**config.mk**
```make
export PLATFORM = ihp-sg13g2
export DESIGN_NAME = attendant_call_dispatcher
export DESIGN_NICKNAME = d
export VERILOG_FILES = /design/src/rtl/attendant_call_dispatcher.sv
export SDC_FILE = /design/constraint.sdc
export NUM_CORES = 1
export LEC_CHECK = 0
export ABC_CLOCK_PERIOD_IN_PS = 1400
export BUFFER_PORTS_ARGS = -buffer_cell sg13g2_buf_2
export CAP_MARGIN = 20
export CORE_ASPECT_RATIO = 0.75
export CORE_MARGIN = 24
export CORE_UTILIZATION = 59
export DETAILED_ROUTE_END_ITERATION = 10
export GPL_TIMING_DRIVEN = 0
export PLACE_DENSITY = 0.9
export SLEW_MARGIN = 20
export SYNTH_ARGS = -nofsm -noshare
export SYNTH_HDL_FRONTEND = slang
export SYNTH_SLANG_ARGS = --single-unit
```
**constraint.sdc**
```tcl
create_clock -name clk -period 1.4 [get_ports clk]
set_input_delay 0.07 -clock clk [delete_from_list [all_inputs] [get_ports clk]]
set_output_delay 0.07 -clock clk [all_outputs]
set_load 0.02 [all_outputs]
```
**src/rtl/attendant_call_dispatcher.sv**
```systemverilog
// Attendant-station call dispatcher: queues rising seat call lights in arrival order,
// presents the oldest one, pulses the seat's clear line on acknowledge and flags slow service.
module attendant_call_dispatcher #(
  parameter int unsigned NUM_SEATS  = 8,
  parameter int unsigned SEAT_W     = 3,
  parameter int unsigned DEPTH      = 4,
  parameter int unsigned ESC_CYCLES = 1000
) (
  input  logic                     clk,
  input  logic                     reset,
  input  logic [NUM_SEATS-1:0]     seat_call,
  input  logic                     ack,
  output logic [NUM_SEATS-1:0]     seat_clear,
  output logic                     pending,
  output logic [SEAT_W-1:0]        current_seat,
  output logic [$clog2(DEPTH):0]   pending_count,
  output logic                     escalate
);

  localparam int unsigned PTR_W   = $clog2(DEPTH);
  localparam int unsigned CNT_W   = PTR_W + 1;
  localparam int unsigned TIMER_W = $clog2(ESC_CYCLES + 1);
  localparam logic [TIMER_W-1:0] ESC_MAX = TIMER_W'(ESC_CYCLES);
  localparam logic [TIMER_W-1:0] ESC_THR = TIMER_W'(ESC_CYCLES - 1);
  localparam logic [CNT_W-1:0]   FULL    = CNT_W'(DEPTH);

  typedef enum logic [1:0] {IDLE, PRESENT, CLEAR, SKIP} state_t;

  state_t                state_q, state_d;
  logic [NUM_SEATS-1:0]  seat_call_prev_q, seat_call_prev_d;
  logic                  ack_sync_q, ack_sync_d;
  logic                  ack_prev_q, ack_prev_d;
  logic [NUM_SEATS-1:0]  req_q, req_d;
  logic [NUM_SEATS-1:0]  queued_q, queued_d;
  logic [SEAT_W-1:0]     mem_q [DEPTH];
  logic [SEAT_W-1:0]     mem_d [DEPTH];
  logic [PTR_W-1:0]      wr_ptr_q, wr_ptr_d;
  logic [PTR_W-1:0]      rd_ptr_q, rd_ptr_d;
  logic [CNT_W-1:0]      count_q, count_d;
  logic [TIMER_W-1:0]    timer_q, timer_d;

  logic [NUM_SEATS-1:0]  rise;
  logic                  ack_rise;
  logic                  push, pop;
  logic [SEAT_W-1:0]     push_seat;
  logic [SEAT_W-1:0]     head;

  always_comb begin
    seat_call_prev_d = seat_call;
    ack_sync_d       = ack;
    ack_prev_d       = ack_sync_q;
    state_d          = state_q;
    queued_d         = queued_q;
    mem_d            = mem_q;
    wr_ptr_d         = wr_ptr_q;
    rd_ptr_d         = rd_ptr_q;
    timer_d          = timer_q;
    push             = 1'b0;
    push_seat        = '0;
    seat_clear       = '0;

    head     = mem_q[rd_ptr_q];
    rise     = seat_call & ~seat_call_prev_q;
    ack_rise = ack_sync_q & ~ack_prev_q;
    pop      = (state_q == CLEAR) || (state_q == SKIP);

    // Lowest-index flagged seat wins; flags simply hold while the queue is full.
    if (count_q != FULL) begin
      for (int unsigned i = 0; i < NUM_SEATS; i++) begin
        if (req_q[i] && !push) begin
          push      = 1'b1;
          push_seat = SEAT_W'(i);
        end
      end
    end

    req_d = (req_q | (rise & ~queued_q)) & seat_call;

    if (pop) begin
      queued_d[head] = 1'b0;
      rd_ptr_d       = rd_ptr_q + PTR_W'(1);
    end
    if (push) begin
      req_d[push_seat]    = 1'b0;
      queued_d[push_seat] = 1'b1;
      mem_d[wr_ptr_q]     = push_seat;
      wr_ptr_d            = wr_ptr_q + PTR_W'(1);
    end
    count_d = count_q + CNT_W'(push) - CNT_W'(pop);

    unique case (state_q)
      IDLE: begin
        timer_d = '0;
        if (count_q != '0) state_d = PRESENT;
      end
      PRESENT: begin
        if (timer_q != ESC_MAX) timer_d = timer_q + TIMER_W'(1);
        if (!seat_call[head]) state_d = SKIP;
        else if (ack_rise)    state_d = CLEAR;
      end
      CLEAR, SKIP: begin
        timer_d = '0;
        state_d = (count_d != '0) ? PRESENT : IDLE;
      end
      default: state_d = IDLE;
    endcase

    if (state_q == CLEAR) seat_clear[head] = 1'b1;
    pending       = (state_q != IDLE);
    current_seat  = pending ? head : '0;
    pending_count = count_q;
    escalate      = (state_q == PRESENT) && (timer_q >= ESC_THR);
  end

  always_ff @(posedge clk) begin
    if (reset) begin
      state_q          <= IDLE;
      seat_call_prev_q <= '0;
      ack_sync_q       <= 1'b0;
      ack_prev_q       <= 1'b0;
      req_q            <= '0;
      queued_q         <= '0;
      wr_ptr_q         <= '0;
      rd_ptr_q         <= '0;
      count_q          <= '0;
      timer_q          <= '0;
      for (int unsigned i = 0; i < DEPTH; i++) mem_q[i] <= '0;
    end else begin
      state_q          <= state_d;
      seat_call_prev_q <= seat_call_prev_d;
      ack_sync_q       <= ack_sync_d;
      ack_prev_q       <= ack_prev_d;
      req_q            <= req_d;
      queued_q         <= queued_d;
      wr_ptr_q         <= wr_ptr_d;
      rd_ptr_q         <= rd_ptr_d;
      count_q          <= count_d;
      timer_q          <= timer_d;
      mem_q            <= mem_d;
    end
  end

endmodule

```
**ihp-sg13g2_excerpts/config.mk**
```make
# From ihp-sg13g2/config.mk (excerpt)
# A value set with ?= is a default, which the design's own settings replace.
export DONT_USE_CELLS += \
sg13g2_lgcp_1 \
sg13g2_sighold \
sg13g2_slgcp_1 \
sg13g2_dfrbp_2
export IO_PLACER_V ?= Metal2
export IO_PLACER_H ?= Metal3
export MIN_ROUTING_LAYER    ?= Metal2
export MAX_ROUTING_LAYER    ?= Metal5
```
**ihp-sg13g2_excerpts/tech.lef**
```lef
# From ihp-sg13g2/lef/sg13g2_tech.lef (excerpt)
LAYER Metal1
  TYPE ROUTING ;
  DIRECTION HORIZONTAL ;
  PITCH 0.42 ;
  WIDTH 0.16 ;
END Metal1
LAYER Metal2
  TYPE ROUTING ;
  DIRECTION VERTICAL ;
  PITCH 0.48 ;
  WIDTH 0.20 ;
END Metal2
LAYER Metal3
  TYPE ROUTING ;
  DIRECTION HORIZONTAL ;
  PITCH 0.42 ;
  WIDTH 0.20 ;
END Metal3
LAYER Metal4
  TYPE ROUTING ;
  DIRECTION VERTICAL ;
  PITCH 0.48 ;
  WIDTH 0.20 ;
END Metal4
LAYER Metal5
  TYPE ROUTING ;
  DIRECTION HORIZONTAL ;
  PITCH 0.42 ;
  WIDTH 0.20 ;
END Metal5
# From ihp-sg13g2/lef/sg13g2_stdcell.lef (excerpt)
SITE CoreSite
  CLASS CORE ;
  SIZE 0.48 BY 3.78 ;
END CoreSite
```
**ihp-sg13g2_excerpts/setRC.tcl**
```tcl
# From ihp-sg13g2/setRC.tcl (excerpt)
# Resistance in kohm and capacitance in pF, per um of wire. Final timing uses extracted values instead.
set_layer_rc -layer Metal2 -resistance 2.53519E-03 -capacitance 1.69121E-04
set_layer_rc -layer Metal3 -resistance 1.54329E-03 -capacitance 1.82832E-04
set_layer_rc -layer Metal4 -resistance 6.31424E-04 -capacitance 1.66454E-04
set_layer_rc -layer Metal5 -resistance 6.84051E-04 -capacitance 8.57431E-05
set_wire_rc -signal -resistance 2.07259E-03 -capacitance 1.73072E-04
set_wire_rc -clock -resistance 2.48603E-03 -capacitance 1.44812E-04
```
**ihp-sg13g2_excerpts/cells.lib**
```liberty
/* Parts of the Liberty data used for synthesis and timing (excerpt, values as in the source). It
   holds, for a selection of cell families, the type with the most instances after synthesis (run
   1). It also covers part of the worst setup path after layout (run 1). Delay tables are given for
   some arcs of that path. Of an arc's conditions, only those that set its delay on the path are
   kept. Other cells, attributes and tables are omitted. */
/* ihp-sg13g2/lib/sg13g2_stdcell_typ_1p20V_25C.lib */
library (sg13g2_stdcell_typ_1p20V_25C) {
  delay_model : table_lookup;
  capacitive_load_unit (1,pf);
  leakage_power_unit : "1pW";
  time_unit : "1ns";
  voltage_unit : "1V";
  nom_temperature : 25;
  nom_voltage : 1.2;
  operating_conditions (sg13g2_stdcell_typ_1p20V_25C) {
    process : 1;
    temperature : 25;
    voltage : 1.2;
  }
  lu_table_template (TIMING_DELAY_7x7ds1) {
    variable_1 : input_net_transition;
    variable_2 : total_output_net_capacitance;
  }
  cell (sg13g2_a21oi_1) {
    area : 9.072;
    cell_leakage_power : 114.477;
    pin (Y) {
      direction : "output";
      function : "!((A1*A2)+B1)";
    }
    pin (A1) {
      direction : "input";
      capacitance : 0.00301392;
    }
    pin (A2) {
      direction : "input";
      capacitance : 0.00304949;
    }
    pin (B1) {
      direction : "input";
      capacitance : 0.00287829;
    }
  }
  cell (sg13g2_buf_8) {
    area : 23.5872;
    pin (X) {
      direction : "output";
      function : "A";
      timing () {
        related_pin : "A";
        timing_sense : positive_unate;
        timing_type : combinational;
        cell_rise (TIMING_DELAY_7x7ds1) {
          index_1 ("0.0186, 0.0966, 0.174, 0.3294, 0.6408, 1.263, 2.5074");
          index_2 ("0.001, 0.1872, 0.312, 0.5184, 0.864, 1.44, 2.4");
          values ( \
            "0.0558704, 0.128711, 0.172578, 0.244419, 0.365035, 0.565099, 0.898737", \
            "0.0936785, 0.167695, 0.211413, 0.283443, 0.403843, 0.604508, 0.938082", \
            "0.118276, 0.194256, 0.23788, 0.309986, 0.430223, 0.630608, 0.964049", \
            "0.153844, 0.234287, 0.277558, 0.348997, 0.468887, 0.668695, 1.00243", \
            "0.202884, 0.292883, 0.335451, 0.406911, 0.526009, 0.725633, 1.05896", \
            "0.269509, 0.377137, 0.419155, 0.489546, 0.608051, 0.806617, 1.13888", \
            "0.359444, 0.487487, 0.536873, 0.606497, 0.725066, 0.923544, 1.25452" \
          );
        }
      }
    }
    pin (A) {
      direction : "input";
      capacitance : 0.00856578;
    }
  }
  cell (sg13g2_dfrbpq_1) {
    area : 48.9888;
    cell_leakage_power : 510.516;
    pin (Q) {
      direction : "output";
      function : "IQ";
    }
    pin (CLK) {
      direction : "input";
      capacitance : 0.00276968;
    }
    pin (D) {
      direction : "input";
      capacitance : 0.00141962;
    }
    pin (RESET_B) {
      direction : "input";
      capacitance : 0.00508666;
    }
    ff (IQ,IQN) {
      clear : "RESET_B'";
      clocked_on : "CLK";
      next_state : "D";
    }
  }
  cell (sg13g2_dfrbpq_2) {
    area : 50.8032;
    pin (Q) {
      direction : "output";
      function : "IQ";
      timing () {
        related_pin : "CLK";
        timing_sense : non_unate;
        timing_type : rising_edge;
        cell_fall (TIMING_DELAY_7x7ds1) {
          index_1 ("0.0186, 0.0966, 0.174, 0.3294, 0.6408, 1.263, 2.5074");
          index_2 ("0.001, 0.0468, 0.078, 0.1296, 0.216, 0.36, 0.6");
          values ( \
            "0.166796, 0.229169, 0.264228, 0.321604, 0.417295, 0.576601, 0.841756", \
            "0.204373, 0.266674, 0.301771, 0.359087, 0.454836, 0.614001, 0.879566", \
            "0.229688, 0.291984, 0.327085, 0.384473, 0.480137, 0.639458, 0.904642", \
            "0.266348, 0.328652, 0.363775, 0.42114, 0.516847, 0.676008, 0.941281", \
            "0.317347, 0.379652, 0.414753, 0.472102, 0.567793, 0.727, 0.992259", \
            "0.386113, 0.448498, 0.483598, 0.540978, 0.636648, 0.795895, 1.06114", \
            "0.47277, 0.535037, 0.570129, 0.627507, 0.723248, 0.882508, 1.14765" \
          );
        }
      }
    }
    pin (CLK) {
      direction : "input";
      capacitance : 0.00277906;
    }
    pin (D) {
      direction : "input";
      capacitance : 0.00142328;
    }
    pin (RESET_B) {
      direction : "input";
      capacitance : 0.00513072;
    }
    ff (IQ,IQN) {
      clear : "RESET_B'";
      clocked_on : "CLK";
      next_state : "D";
    }
  }
  cell (sg13g2_mux2_1) {
    area : 18.144;
    pin (X) {
      direction : "output";
      function : "(!S*A0)+(S*A1)";
      timing () {
        related_pin : "S";
        timing_sense : negative_unate;
        timing_type : combinational;
        when : "(A0 * !A1)";
        cell_fall (TIMING_DELAY_7x7ds1) {
          index_1 ("0.0186, 0.0966, 0.174, 0.3294, 0.6408, 1.263, 2.5074");
          index_2 ("0.001, 0.0234, 0.039, 0.0648, 0.108, 0.18, 0.3");
          values ( \
            "0.138607, 0.204684, 0.240811, 0.299048, 0.395457, 0.555442, 0.821987", \
            "0.171992, 0.237997, 0.274246, 0.332492, 0.428918, 0.58914, 0.855724", \
            "0.193266, 0.259153, 0.295551, 0.353757, 0.450214, 0.610351, 0.876965", \
            "0.223782, 0.289763, 0.326061, 0.384371, 0.480781, 0.640974, 0.90745", \
            "0.268417, 0.334422, 0.370815, 0.429111, 0.525507, 0.685743, 0.952196", \
            "0.330238, 0.396961, 0.433315, 0.491585, 0.588106, 0.748273, 1.01484", \
            "0.412935, 0.481315, 0.517845, 0.576458, 0.672935, 0.833431, 1.0999" \
          );
        }
      }
    }
    pin (A0) {
      direction : "input";
      capacitance : 0.00278055;
    }
    pin (A1) {
      direction : "input";
      capacitance : 0.00288461;
    }
    pin (S) {
      direction : "input";
      capacitance : 0.00505031;
    }
  }
  cell (sg13g2_nand2_1) {
    area : 7.2576;
    cell_leakage_power : 81.2456;
    pin (Y) {
      direction : "output";
      function : "!(A*B)";
    }
    pin (A) {
      direction : "input";
      capacitance : 0.00288593;
    }
    pin (B) {
      direction : "input";
      capacitance : 0.00297812;
    }
  }
  cell (sg13g2_nor2_1) {
    area : 7.2576;
    cell_leakage_power : 82.9235;
    pin (Y) {
      direction : "output";
      function : "!(A+B)";
    }
    pin (A) {
      direction : "input";
      capacitance : 0.00304068;
    }
    pin (B) {
      direction : "input";
      capacitance : 0.00291906;
    }
  }
  cell (sg13g2_o21ai_1) {
    area : 9.072;
    cell_leakage_power : 126.64;
    pin (Y) {
      direction : "output";
      function : "!((A1+A2)*B1)";
    }
    pin (A1) {
      direction : "input";
      capacitance : 0.00337155;
    }
    pin (A2) {
      direction : "input";
      capacitance : 0.0033406;
    }
    pin (B1) {
      direction : "input";
      capacitance : 0.00320963;
    }
  }
}
```
== The excerpt's cells in the synthesized netlist (run 1) ==
Instances and area
  dfrbpq_1: number 57, total area 2792.4 um^2
  nor2_1: number 33, total area 239.5 um^2
  nand2_1: number 23, total area 166.9 um^2
  a21oi_1: number 22, total area 199.6 um^2
  o21ai_1: number 20, total area 181.4 um^2
  mux2_1: number 8, total area 145.2 um^2
  buf_8: number 2, total area 47.2 um^2
  types not in the excerpt (26): number 126, total area 1384.3 um^2
  all cells: number 291, total area 5156.5 um^2

== Cell delays on the worst setup path of the routed design (run 1) ==
With extracted wires. A load is pins plus wire; the timer also models wire resistance, so a delay can differ from the table's value at that load.
Start of the path
  path type: reg2reg
  launch clock arrival: 0.3277 ns
Arcs
  dfrbpq_2: pins CLK -> Q, transitions rise -> fall, wire delay to the input 0.0000 ns, input transition 0.0295 ns, fanout 1, load capacitance 0.0111 pF, cell delay 0.1857 ns
  buf_8: pins A -> X, transitions fall -> fall, wire delay to the input 0.0001 ns, input transition 0.0305 ns, fanout 4, load capacitance 0.0346 pF, cell delay 0.0803 ns
  mux4_1: pins S0 -> X, transitions fall -> rise, wire delay to the input 0.0009 ns, input transition 0.0280 ns, fanout 2, load capacitance 0.0141 pF, cell delay 0.2274 ns
  buf_8: pins A -> X, transitions rise -> rise, wire delay to the input 0.0002 ns, input transition 0.0767 ns, fanout 8, load capacitance 0.0437 pF, cell delay 0.1006 ns
  buf_1: pins A -> X, transitions rise -> rise, wire delay to the input 0.0002 ns, input transition 0.0360 ns, fanout 1, load capacitance 0.0073 pF, cell delay 0.0757 ns
  mux2_1: pins S -> X, transitions rise -> fall, wire delay to the input 0.0001 ns, input transition 0.0391 ns, fanout 1, load capacitance 0.0141 pF, cell delay 0.1858 ns
  nand2b_1: pins B -> Y, transitions fall -> rise, wire delay to the input 0.0004 ns, input transition 0.0667 ns, fanout 1, load capacitance 0.0102 pF, cell delay 0.0728 ns
  nand4_1: pins B -> Y, transitions rise -> fall, wire delay to the input 0.0002 ns, input transition 0.0612 ns, fanout 2, load capacitance 0.0157 pF, cell delay 0.2045 ns
  buf_1: pins A -> X, transitions fall -> fall, wire delay to the input 0.0003 ns, input transition 0.2011 ns, fanout 1, load capacitance 0.0058 pF, cell delay 0.1227 ns
  a21oi_1: pins A1 -> Y, transitions fall -> rise, wire delay to the input 0.0001 ns, input transition 0.0334 ns, fanout 1, load capacitance 0.0026 pF, cell delay 0.0616 ns
End of the path
  arrival: 1.6474 ns
  data required time: 1.6070 ns
  slack: -0.0404 ns

==> results of run 1 <==
through the flow:
stage	std cells	hold WS (ns)	power [mW]	setup slack, ns
2_1_floorplan	347	0.160	3.19	0.201
3_3_place_gp	373	0.225	3.38	0.0802
3_5_place_dp	383	0.227	3.45	-0.172
4_1_cts	425	0.263	4.89	0.00400
5_1_grt	439	0.258	5.21	-0.131
6_report	439	0.271	5.02	-0.0404
state kept, by name, indices dropped and copies added (netlist names):
name and flops:
mem_q 12, wr_ptr_q 2, seat_call_prev_q 8, queued_q 8
timer_q 10, req_q 8, ack_prev_d 1, pending_count 3
state_q 2, rd_ptr_q 2, ack_prev_q 1
placed cells by master, fill, tap and decap left out, types with 2 or more instances in the layout:
master	n
nand2_1	22
nand3b_1	2
nor2_1	27
nand2b_1	12
nor2_2	6
a21oi_1	22
nand4_1	3
mux4_1	3
buf_1	29
dlygate4sd3_1	12
nor4_2	2
tiehi	57
and2_1	5
dfrbpq_1	56
nand3_1	12
nor2b_1	22
or2_1	4
nor4_1	5
a21o_1	2
buf_4	7
o21ai_1	20
buf_8	21
inv_1	13
xnor2_1	9
nand2b_2	3
nor3_1	5
mux2_1	8
or3_1	3
xor2_1	7
buf_2	27
and3_1	4
synth_stat cells (3+ instances only):
cell and n:
and2_1 5, nand4_1 3, nor4_1 7, nand2_1 23, nor3_1 6, xnor2_1 9, nand2b_1 14, nor2b_1 22
mux4_1 3, or3_1 3, xor2_1 7, dfrbpq_1 57, and3_1 4, a21oi_1 22, nand3_1 12, nor2_1 33
mux2_1 8, or2_1 5, buf_1 6, inv_1 6, o21ai_1 20
cell families (layout without fill, tap and decap cells):
kind of cell | count (synthesis) | count (layout)
AND/OR/NAND/NOR | 142 | 142
AO/OA/AOI/OAI | 46 | 46
buffers and inverters | 17 | 109
multiplexers | 12 | 12
XOR/XNOR | 16 | 16
flip-flops | 57 | 57
other | 1 | 57
final cells by class:
class | count | share of cell area
plain buffers | 10 | 0.0168
inverters | 6 | 0.00481
clock buffers | 17 | 0.0577
multi-input cells | 216 | 0.333
flip-flops and latches | 57 | 0.412
clock inverters | 7 | 0.00561
tie cells | 57 | 0.0609
repair buffers | 69 | 0.109
what timing repair did:
| action | 4_1_cts | 5_1_grt |
|---|---|---|
| endpoints found under the setup margin | 21 | 30 |
| hold buffers | 12 | 0 |
| hold endpoints to repair | 16 | 0 |
| setup buffers | 7 | 14 |
| pin swaps | 4 | 5 |
| gates resized for setup | 9 | 16 |
power breakdown:
group / switching, mW / total [mW] / internal, mW
clock: 0.507 / 1.38 / 0.875
sequential: 0.115 / 2.56 / 2.45
combinational: 0.563 / 1.08 / 0.513
total: 1.18 / 5.02 / 3.84
worst reg2reg max path, stage delays in order, from the launching register on:
cell and delay, ns:
dfrbpq_2 0.19, buf_8 0.08, mux4_1 0.23, buf_8 0.10, buf_1 0.08, mux2_1 0.19, nand2b_1 0.07, nand4_1 0.20
buf_1 0.12, a21oi_1 0.06
path summary, 6_finish.rpt:
| path | endpoint | slack [ns] | cells after the start |
|---|---|---|---|
| setup / recovery | state_q[1] | -0.04 | 9 |
| hold / removal | ack_prev_d | 0.27 | 3 |
| setup reg to reg | state_q[1] | -0.04 | 9 |
| hold reg to reg | ack_prev_q | 0.28 | 1 |
layer usage:
layer   share of wire  up-vias
Metal1              -     1272
Metal2           0.53     1176
Metal3           0.39      153
Metal4          0.080        0
Metal5              0        -
==> impl_metrics.ini, run 1 <==
[critical_path]
critPathSlowestCell = mux4_1
timing.rr.start = rd_ptr_q[0]
slowest_delay_ns = 0.23
cp_max_fo = 8
path_cells = buf_8 -> mux4_1 -> buf_8 -> buf_1 -> mux2_1 -> nand2b_1 -> nand4_1 -> buf_1 -> a21oi_1
crit_start = rd_ptr_q[0]
cp.required_ns = 1.61
cp_num_buf_inv = 4
crit_path_start_kind = flop
cp-end-kind = flop
critPathKind = flop to flop
cp.arrival_ns = 1.65
crit_family = multiplexers

[yosys]
synth_cell_types = 33
ys_seq_area_frac = 0.542
syn_area_um2 = 5160
synth_comb_area_leader = simple AND/OR/NAND/NOR gates
yosys-top-cells-area = dfrbpq_1, nor2_1, a21oi_1, nor2b_1, o21ai_1
synth_area_per_cell_um2 = 17.7
synth_mux_area_frac = 0.0542
synthXorXnorAreaFrac = 0.0450
yosysWarnings = 1
yosys.area_share.simple = 0.243
ys_dominant_reg_cell = dfrbpq_1
synth_cells = 291
synth_top_area_frac = 0.542
synth.largest_area_cell = dfrbpq_1
ys_seq_elements = 57
synth_compound_area_frac = 0.0837

[timing]
rsz0062_at_grt = yes
hold_viol = 0
setup_viol = 3
worst_slew_pin_slew_ns = 0.322
skew_ns = 0.00741
drv_slew = 0
min_period_ns = 1.44
tns_ns = -0.0924
fin_ws_ns = -0.0404
fmax_mhz = 694
drv_fanout = 1
fin_crit_sh = 1.03
slew_headroom = 0.872

[clock_tree]
numCtsBuffers = 17
cts_tree = built
clk_pin_slew_ns = 0.03
insertion_delay_ns = 0.34
htree_num_levels = 4
clk_path_buf_depth = 2
clockRootBuffer = buf_4
numClockSinks = 57

[route]
wl_metal3_mm = 4.44
metal4_length_um = 917
drt-metal2-wl_mm = 6.06
drcViolationCount = 0
drtIter0Drc = 301
vias = 2601
wl_per_cell_um = 26.0
viasPerCell = 5.92
wl_mm = 11.4
firstDrtPassIters = 4
antenna_left = 0

[placement]
io_buffers = 26
placed_cell_area_um2 = 5870
dpl.hpwl_mm = 7.69
gp_congestion = 0.480

[floorplanning]
num_tap_cells = 0
die_x_um = 156
io_pins = 27
num_rows = 20
die_area_um2 = 20100
start_util = 0.634
coreArea_um2 = 8130
die_h_um = 129

[global_routing]
gr-usage-metal3 = 0.114
grt_pass1_wl_mm = 16.8
grt_use_metal2 = 0.204
grt_max_degree = 17
antenna_found_initial = 0
gr-usage-all-layers = 0.0769
grt_pass1_vias = 2537
grt.overflow.total = 0
gr-usage-metal4 = 0.00140
top_usage_layer = Metal2

[power]
power.leakage_nw = 140
vdd_drop_max_uv = 6510
p_per_area_nw_per_um2 = 740

[outcome]
violations = fanout limit, setup timing
outcome = finished with violations

[job]
maxCapViolCount = 0

[finish]
synthToLayoutAreaGrowth_pct = 31.7
fin_util = 0.835
fill_cells = 265
layout-drive-gt1-share = 0.164
multi_input_area_um2 = 2260
seqCellArea_um2 = 2790
num_antenna_cells = 0
num-nets-final = 445
final_area_um2 = 6790

[worst_hold_path]
worstHoldStart = ack
hold_class = input port to flop
Power figures use the tool's default switching activity.
==> inputs of run 2 (changes only) <==
ABC_CLOCK_PERIOD_IN_PS = 1200   (was 1400)
CORE_UTILIZATION = 53   (was 59)
CTS_BUF_LIST = sg13g2_buf_16   (was not set)
PLACE_DENSITY = 0.86   (was 0.9)
clock period = 1.2 ns   (was 1.4 ns; I/O delays follow)
==> run 2 against run 1 <==
Net effect:
- the flow still finishes with violations (fanout limit, setup timing)
- final area up 10%
- core utilization down 0.63 points
- fmax up 4.8%
- flip-flop and latch count unchanged
- largest cell class unchanged
==> impl_metrics.ini, run 2 (synthesis results as in run 1) <==
[global_routing]
gr-usage-all-layers = 0.0690
antenna_found_initial = 0
grt_max_degree = 17
grt_pass1_vias = 2507
grt.overflow.total = 0
grt_pass1_wl_mm = 16.5

[finish]
num-nets-final = 461
largest_reg_flops = 12
layout_common_cells = tiehi, dfrbpq_1, buf_1, buf_2, nor2_1
final_area_um2 = 7490
fin_util = 0.829
layout_commonest_cell = tiehi
num_antenna_cells = 0
layout-drive-gt1-share = 0.244
regMostFlops = mem_q
synthToLayoutAreaGrowth_pct = 45.2
reg.largest.list = mem_q x12, timer_q x10
instances_no_fill = 455

[route]
metal4_length_mm = 1.65
firstDrtPassIters = 5
wl_per_cell_um = 30.6
drt-metal2-wl_mm = 7.01
wl_mm = 13.9
viasPerCell = 6.39
wl_metal3_mm = 5.25
drcViolationCount = 0
antenna_left = 0
vias = 2906
drtIter0Drc = 263

[critical_path]
slowest_delay_ns = 0.31
critPathSlowestCell = mux4_1
crit_path_start_kind = flop
path_cells = mux4_1 -> buf_8 -> mux2_1 -> nand2b_1 -> nand4_1 -> buf_1 -> a21oi_2
cp.required_ns = 1.29
cp.arrival_ns = 1.46
cp_max_fo = 8
cp-end-kind = flop
critPathKind = flop to flop
r2r_setup_slack_ns = -0.17

[timing]
tns_ns = -1.41
setup_viol = 21
drv_fanout = 1
worst_slew_pin_slew_ns = 0.250
fin_crit_sh = 1.15
hold_viol = 0
drv_slew = 0
fin_ws_ns = -0.175
fmax_mhz = 727
min_period_ns = 1.37
slew_headroom = 0.900
hold_ws_ns = 0.138
skew_ns = 0.00628
rsz0062_at_grt = yes

[outcome]
violations = fanout limit, setup timing
outcome = finished with violations

[power]
p_switching_mw = 1.72
power.internal_mw = 5.63
p_per_area_nw_per_um2 = 982
p_sw_frac = 0.234
p_seq_frac = 0.412
clockPowerShare = 0.384
power.total_mw = 7.35
vdd_drop_max_uv = 16600
power.leakage_nw = 173
combPwrFrac = 0.204

[worst_hold_path]
hold_class = input port to flop

[floorplanning]
num_tap_cells = 0
coreArea_um2 = 9030
die_area_um2 = 21600
start_util = 0.571
die_x_um = 162
num_rows = 21
io_pins = 27
die_h_um = 133

[clock_tree]
cts_tree = built
numClockSinks = 57
clk_pin_slew_ns = 0.02
clk_path_buf_depth = 2
insertion_delay_ns = 0.21
clockRootBuffer = buf_16
numCtsBuffers = 17
htree_num_levels = 4

[job]
maxCapViolCount = 0

[placement]
dp_cells = 383
gp_congestion = 0.481
placed_cell_area_um2 = 5870
dpl.hpwl_mm = 7.43
place_ws_ns = -0.438
io_buffers = 26
-- run 2: path summary, 6_finish.rpt --
check,startpoint,end,cells after the start
max reg2reg,rd_ptr_q[0],state_q[1],7
min reg2reg,ack_prev_d,ack_prev_q,1
max,rd_ptr_q[0],state_q[1],7
min,reset,seat_call_prev_q[1],3
-- run 2: critical path, delay by kind of cell, from the launching register on --
| family | cells | cell delay, ns |
|---|---|---|
| AO/OA/AOI/OAI | 1 | 0.07 |
| buffers and inverters | 2 | 0.26 |
| flip-flops | 1 | 0.24 |
| multiplexers | 2 | 0.45 |
| AND/OR/NAND/NOR | 2 | 0.23 |
-- run 2: cell type report --
| cell class | count | area (um^2) |
|---|---|---|
| Buffer | 8 | 70.8 |
| Clock buffer | 17 | 771 |
| Clock inverter | 7 | 38.1 |
| Fill cell | 273 | 1540 |
| Inverter | 6 | 32.7 |
| Multi-Input combinational cell | 216 | 2400 |
| Sequential cell | 57 | 2810 |
| Tie cell | 57 | 414 |
| Timing Repair Buffer | 87 | 947 |
-- run 2: power by group through the flow --
| stage | Combinational, mW | Clock, mW | Sequential, mW |
|---|---|---|---|
| after floorplan | 0.728 | 0 | 2.99 |
| after global placement | 0.957 | 0 | 3.00 |
| after detailed placement | 1.02 | 0 | 3.00 |
| after CTS | 1.12 | 2.81 | 3.01 |
| after global routing | 1.59 | 2.93 | 3.05 |
| final | 1.50 | 2.82 | 3.03 |
-- run 2: metal layers --
layer	track usage	up-vias	share of wire
Metal3	0.106	215	0.38
Metal1	-	1304	-
Metal4	0.00147	2	0.12
Metal2	0.177	1385	0.50
Metal5	0	-	0.0014
-- run 2: what timing repair did --
item                       in CTS  in global routing
hold endpoints to repair        1                  8
setup buffers                   9                 34
hold buffers                    1                  8
setup endpoints to repair      42                 41
pin swaps                      14                 13
resized for setup              26                 49
